$ cat src/rtl/ps2_pkg.sv
// Shared scan-code constants, prefix FSM state type and byte classifiers for the
// PS/2 key tracker.
package ps2_pkg;

    localparam logic [7:0] SC_EXT  = 8'hE0;
    localparam logic [7:0] SC_BRK  = 8'hF0;
    localparam logic [7:0] SC_BAT  = 8'hAA;
    localparam logic [7:0] SC_ACK  = 8'hFA;
    localparam logic [7:0] SC_ECHO = 8'hEE;
    localparam logic [7:0] SC_RSND = 8'hFE;
    localparam logic [7:0] SC_PAUS = 8'hE1;
    localparam logic [7:0] SC_ERR0 = 8'h00;
    localparam logic [7:0] SC_ERRF = 8'hFF;
    localparam logic [7:0] SC_BATF = 8'hFC;

    localparam logic [7:0] KEY_LEFT  = 8'h6B;
    localparam logic [7:0] KEY_RIGHT = 8'h74;
    localparam logic [7:0] KEY_FIRE  = 8'h29;

    typedef enum logic [1:0] {
        IDLE    = 2'd0,
        EXT     = 2'd1,
        BRK     = 2'd2,
        EXT_BRK = 2'd3
    } ps2_state_t;

    // Keyboard housekeeping bytes: abandon any prefix but keep key state.
    function automatic logic is_ctrl_quiet(input logic [7:0] b);
        return (b == SC_BAT) || (b == SC_ACK) || (b == SC_ECHO) ||
               (b == SC_RSND) || (b == SC_PAUS);
    endfunction

    // Receiver/keyboard error bytes: key state can no longer be trusted.
    function automatic logic is_ctrl_err(input logic [7:0] b);
        return (b == SC_ERR0) || (b == SC_ERRF) || (b == SC_BATF);
    endfunction

endpackage

$ cat src/rtl/ps2_autofire.sv
// Repeat-strike generator: while fire is held, pulses strike every PERIOD cycles
// counted from the initial press.
module ps2_autofire #(
    parameter int PERIOD = 7500000
) (
    input  logic clk,
    input  logic reset,
    input  logic fire,
    output logic strike
);

    localparam int CNT_W = (PERIOD > 1) ? $clog2(PERIOD) : 1;
    localparam logic [CNT_W-1:0] CNT_LAST = CNT_W'(PERIOD - 1);

    logic [CNT_W-1:0] cnt;

    always_ff @(posedge clk) begin
        if (reset || !fire) begin
            cnt    <= '0;
            strike <= 1'b0;
        end else if (cnt == CNT_LAST) begin
            cnt    <= '0;
            strike <= 1'b1;
        end else begin
            cnt    <= cnt + 1'b1;
            strike <= 1'b0;
        end
    end

endmodule

$ cat src/rtl/ps2_key_tracker.sv
// PS/2 scan-code tracker for the left/right/fire game keys with prefix timeout.
// Define KEY_AUTOFIRE_EN to add repeat fire strikes while space is held.
module ps2_key_tracker
    import ps2_pkg::*;
#(
    parameter logic [7:0] LEFT_CODE      = KEY_LEFT,
    parameter logic [7:0] RIGHT_CODE     = KEY_RIGHT,
    parameter logic [7:0] FIRE_CODE      = KEY_FIRE,
    parameter int         PREFIX_TIMEOUT = 50000
`ifdef KEY_AUTOFIRE_EN
    ,
    parameter int         AUTOFIRE_PERIOD = 7500000
`endif
) (
    input  logic       clk,
    input  logic       reset,
    input  logic [7:0] scan_code,
    input  logic       scan_valid,
    output logic       left,
    output logic       right,
    output logic       fire,
    output logic       move_left,
    output logic       move_right,
    output logic       fire_strike,
    output logic       err,
    output ps2_state_t state
);

    localparam int TMO_W = $clog2(PREFIX_TIMEOUT);
    localparam logic [TMO_W-1:0] TMO_LAST = TMO_W'(PREFIX_TIMEOUT - 1);

    logic [TMO_W-1:0] tmo_cnt;
    logic             strike_q;

    // Every accepted byte leaves the FSM in IDLE unless it is a recognised prefix.
    always_ff @(posedge clk) begin
        if (reset) begin
            state    <= IDLE;
            tmo_cnt  <= '0;
            left     <= 1'b0;
            right    <= 1'b0;
            fire     <= 1'b0;
            strike_q <= 1'b0;
            err      <= 1'b0;
        end else begin
            strike_q <= 1'b0;
            err      <= 1'b0;
            if (scan_valid) begin
                tmo_cnt <= '0;
                state   <= IDLE;
                if (is_ctrl_err(scan_code)) begin
                    left  <= 1'b0;
                    right <= 1'b0;
                    fire  <= 1'b0;
                    err   <= 1'b1;
                end else if (!is_ctrl_quiet(scan_code)) begin
                    case (state)
                        IDLE: begin
                            if (scan_code == SC_EXT) begin
                                state <= EXT;
                            end else if (scan_code == SC_BRK) begin
                                state <= BRK;
                            end else if (scan_code == FIRE_CODE) begin
                                fire     <= 1'b1;
                                strike_q <= ~fire;
                            end
                        end
                        EXT: begin
                            if (scan_code == SC_BRK) begin
                                state <= EXT_BRK;
                            end else if (scan_code == LEFT_CODE) begin
                                left <= 1'b1;
                            end else if (scan_code == RIGHT_CODE) begin
                                right <= 1'b1;
                            end
                        end
                        BRK: begin
                            if (scan_code == FIRE_CODE) begin
                                fire <= 1'b0;
                            end
                        end
                        EXT_BRK: begin
                            if (scan_code == LEFT_CODE) begin
                                left <= 1'b0;
                            end else if (scan_code == RIGHT_CODE) begin
                                right <= 1'b0;
                            end
                        end
                        default: state <= IDLE;
                    endcase
                end
            end else if (state != IDLE) begin
                if (tmo_cnt == TMO_LAST) begin
                    state   <= IDLE;
                    tmo_cnt <= '0;
                    err     <= 1'b1;
                end else begin
                    tmo_cnt <= tmo_cnt + 1'b1;
                end
            end
        end
    end

    assign move_left  = left & ~right;
    assign move_right = right & ~left;

`ifdef KEY_AUTOFIRE_EN
    logic auto_strike;

    ps2_autofire #(
        .PERIOD (AUTOFIRE_PERIOD)
    ) u_autofire (
        .clk    (clk),
        .reset  (reset),
        .fire   (fire),
        .strike (auto_strike)
    );

    assign fire_strike = strike_q | auto_strike;
`else
    assign fire_strike = strike_q;
`endif

endmodule

$ cat config.mk
export PLATFORM = ihp-sg13g2
export DESIGN_NAME = ps2_key_tracker
export DESIGN_NICKNAME = d
export VERILOG_FILES = /design/src/rtl/ps2_pkg.sv /design/src/rtl/ps2_autofire.sv /design/src/rtl/ps2_key_tracker.sv
export SDC_FILE = /design/constraint.sdc
export NUM_CORES = 1
export LEC_CHECK = 0
export BUFFER_PORTS_ARGS = -buffer_cell sg13g2_buf_2
export CAP_MARGIN = 10
export CORE_MARGIN = 20
export CORE_UTILIZATION = 50
export DETAILED_ROUTE_END_ITERATION = 8
export PLACE_DENSITY = 0.72
export SETUP_SLACK_MARGIN = 0.1
export SLEW_MARGIN = 20
export SYNTH_ARGS = -nofsm -noshare
export SYNTH_HDL_FRONTEND = slang
export SYNTH_SLANG_ARGS = --single-unit
$ cat constraint.sdc
create_clock -name clk -period 1.4 [get_ports clk]
set_input_delay 0.07 -clock clk [delete_from_list [all_inputs] [get_ports clk]]
set_output_delay 0.07 -clock clk [all_outputs]
set_load 0.05 [all_outputs]
==> reports/metrics.cfg <==
[pwr]
power-per-cell-area_nw_per_um2 = 429
ir_drop_v = 0.00229
cellLeakagePower_nw = 110

[clock_network]
cts_tree = built
clockBufferDepth = 2
cts_hold_buf = 0
htreeDepth = 2
path_clk_slew_ps = 50
cts.repair.resized = 0
clk_latency_ps = 190
cts_setup_buffers = 0
numClockSinks = 23
clk_root_buffer_cell = buf_4
cts_buffers = 5

[timing]
rsz0062_at_grt = yes
setup_slack_ps = 204
hold-worst-slack_ps = 143
relSlewSlack_pct = 85.4
tightest_slew_ps = 366
min_period_over_period_pct = 85.4
fmaxAchievable_mhz = 836
post-route-min-period_ps = 1200
hold_viol = 0
fin_skew_ps = 8.56
fin_tns_setup_ps = 0
setup_viol = 0
drv_fanout = 0
final_max_slew_viol_count = 0

[synthesis]
synth_warnings = 1
synthCells = 158
synth_cell_types = 28
ys_seq_area_share_pct = 46.0
synth-main-ff-cell = dfrbpq_1
syn_area_um2 = 2450
ys_ff_latch = 23
syn_avg_cell_area_um2 = 15.5

[placed_design]
io_buffer_count = 19
hpwl_um = 3270
place_inst = 200
gp_congestion = 0.477
dp_slack_ps = 204

[run]
drv_cap = 0

[routing]
ant_nets = 0
firstDrtPassIters = 4
routed.top_layer = Metal4
avgViaCountPerCell = 5.55
detail_route.wl_per_cell_um = 19.7
drt-total-wl_um = 4090
route.metal3.wl_um = 1700
drtIter0Drc = 37
route.detailed.drc = 0
vias = 1148
wl_metal2_um = 2330
wl_metal4_um = 58

[setup_path]
start_kind = register
worstRegToRegCells = 6
slowest_stage = dfrbpq_2
end_kind = register
rrSetupSlack_ps = 200
worstPathMaxFanout = 8
crit_arrival_ps = 1260
cp_slowest_stage_delay_ps = 210
worstReg2RegEnd = tmo_cnt[15]
path_cells = o21ai_1, nor4_2, buf_2, nand4_1, xor2_1, nor2_1
crit_type = register to register
crit_required_ps = 1470
regToRegStartpoint = state[0]

[grt]
grt_use_total_pct = 5.09
grt_pass1_vias = 1198
grt_first_pass_wirelength_um = 6910
grt-ovfl-total = 0
grt_max_degree = 9
antenna_found_initial = 0

[floorplanning]
num_rows = 17
dieWidth_um = 110
n_tap_cell = 0
coreArea_um2 = 4470
start_util_pct = 54.8
die_y_um = 110
ios = 20
die_area_um2 = 12100

[worst_hold_path]
holdPathEnd = state[1]
hp-class = input port to register
min_from = scan_valid
min_path_cells = 3

[outcome]
status = finished clean

[final_layout]
diodes = 0
layout_commonest_cell = nor2_1
most-common-layout-cells = nor2_1 (24), tiehi (23), dfrbpq_1 (21)
areaGrowthSynthToFinish_pct = 17.2
fin_cells = 207
fill_cells = 247
drive_above_1_share_pct = 15.0
nets = 218

area by class of cell:
cell class	count	area, µm²	area share, %
clock inverters	1	5.44	0.190
multi-input cells	124	1250	43.5
inverters	7	38.1	1.33
flip-flops and latches	23	1130	39.4
clock buffers	6	79.8	2.78
tie cells	23	167	5.81
repair buffers	23	203	7.08
sequential cells by signal (all words and copies together), names as in the netlist:
signal / cells
state: 2
fire_strike: 1
err: 1
left: 1
fire: 1
tmo_cnt: 16
right: 1
worst max path at each step:
stage              from          end  slack [ps]
6_report       state[0]  tmo_cnt[15]         200
5_1_grt        state[0]  tmo_cnt[15]         100
4_1_cts        state[0]  tmo_cnt[15]         180
3_5_place_dp   state[0]     state[1]         200
3_3_place_gp   state[0]  tmo_cnt[15]         240
2_1_floorplan  state[0]  tmo_cnt[11]         180
through the flow:
step | utilization [%] | cell area (µm²) | power [W]
floorplan | - | 2610 | 0.000932
global placement | 62.1 | 2780 | 0.000954
detailed placement | 62.1 | 2780 | 0.000955
CTS | 64.0 | 2860 | 0.00124
global route | 64.2 | 2870 | 0.00127
finish | 64.2 | 2870 | 0.00123
cell usage after synthesis (all sizes together), types with 2 or more instances:
cell	count	area share (%)
a21oi	4	1.5
and2	8	3.0
and3	3	1.6
buf	3	1.6
dfrbpq	23	46
inv	7	1.6
nand2	11	3.3
nand2b	6	2.4
nand3	5	1.9
nand4	11	4.9
nor2	24	7.1
nor2b	8	3.0
nor3	8	3.0
nor4	7	3.6
o21ai	6	2.2
or4	2	1.2
xnor2	5	3.0
xor2	10	5.9
cells by family (layout without fill, tap and decap cells):
group / after synthesis / after routing / synth area share, %
compound gates: 12 / 12 / 4.74
flops: 23 / 23 / 46.0
buf+inv: 10 / 37 / 3.11
simple gates: 96 / 96 / 36.3
xor+xnor: 15 / 15 / 8.88
other cells: 1 / 23 / 0.296
mux: 1 / 1 / 0.740
critical path, delay by kind of cell (launching register included):
| kind | cells | cell delay (ps) |
|---|---|---|
| compound gates | 1 | 170 |
| xor+xnor | 1 | 120 |
| buf+inv | 1 | 160 |
| flops | 1 | 210 |
| simple gates | 3 | 400 |
where the power goes:
part / total [W] / internal (W) / switching, W
combinational: 0.0000580 / 0.0000220 / 0.0000360
clock: 0.000289 / 0.000142 / 0.000147
sequential: 0.000886 / 0.000886 / 0.000000131
routing by layer:
metal / up-vias / track usage, %
Metal1: 637 / -
Metal2: 489 / 12.7
Metal3: 22 / 8.21
Metal4: 0 / 0
Metal5: - / 0
Note: power is estimated with default switching activity, not from simulation.
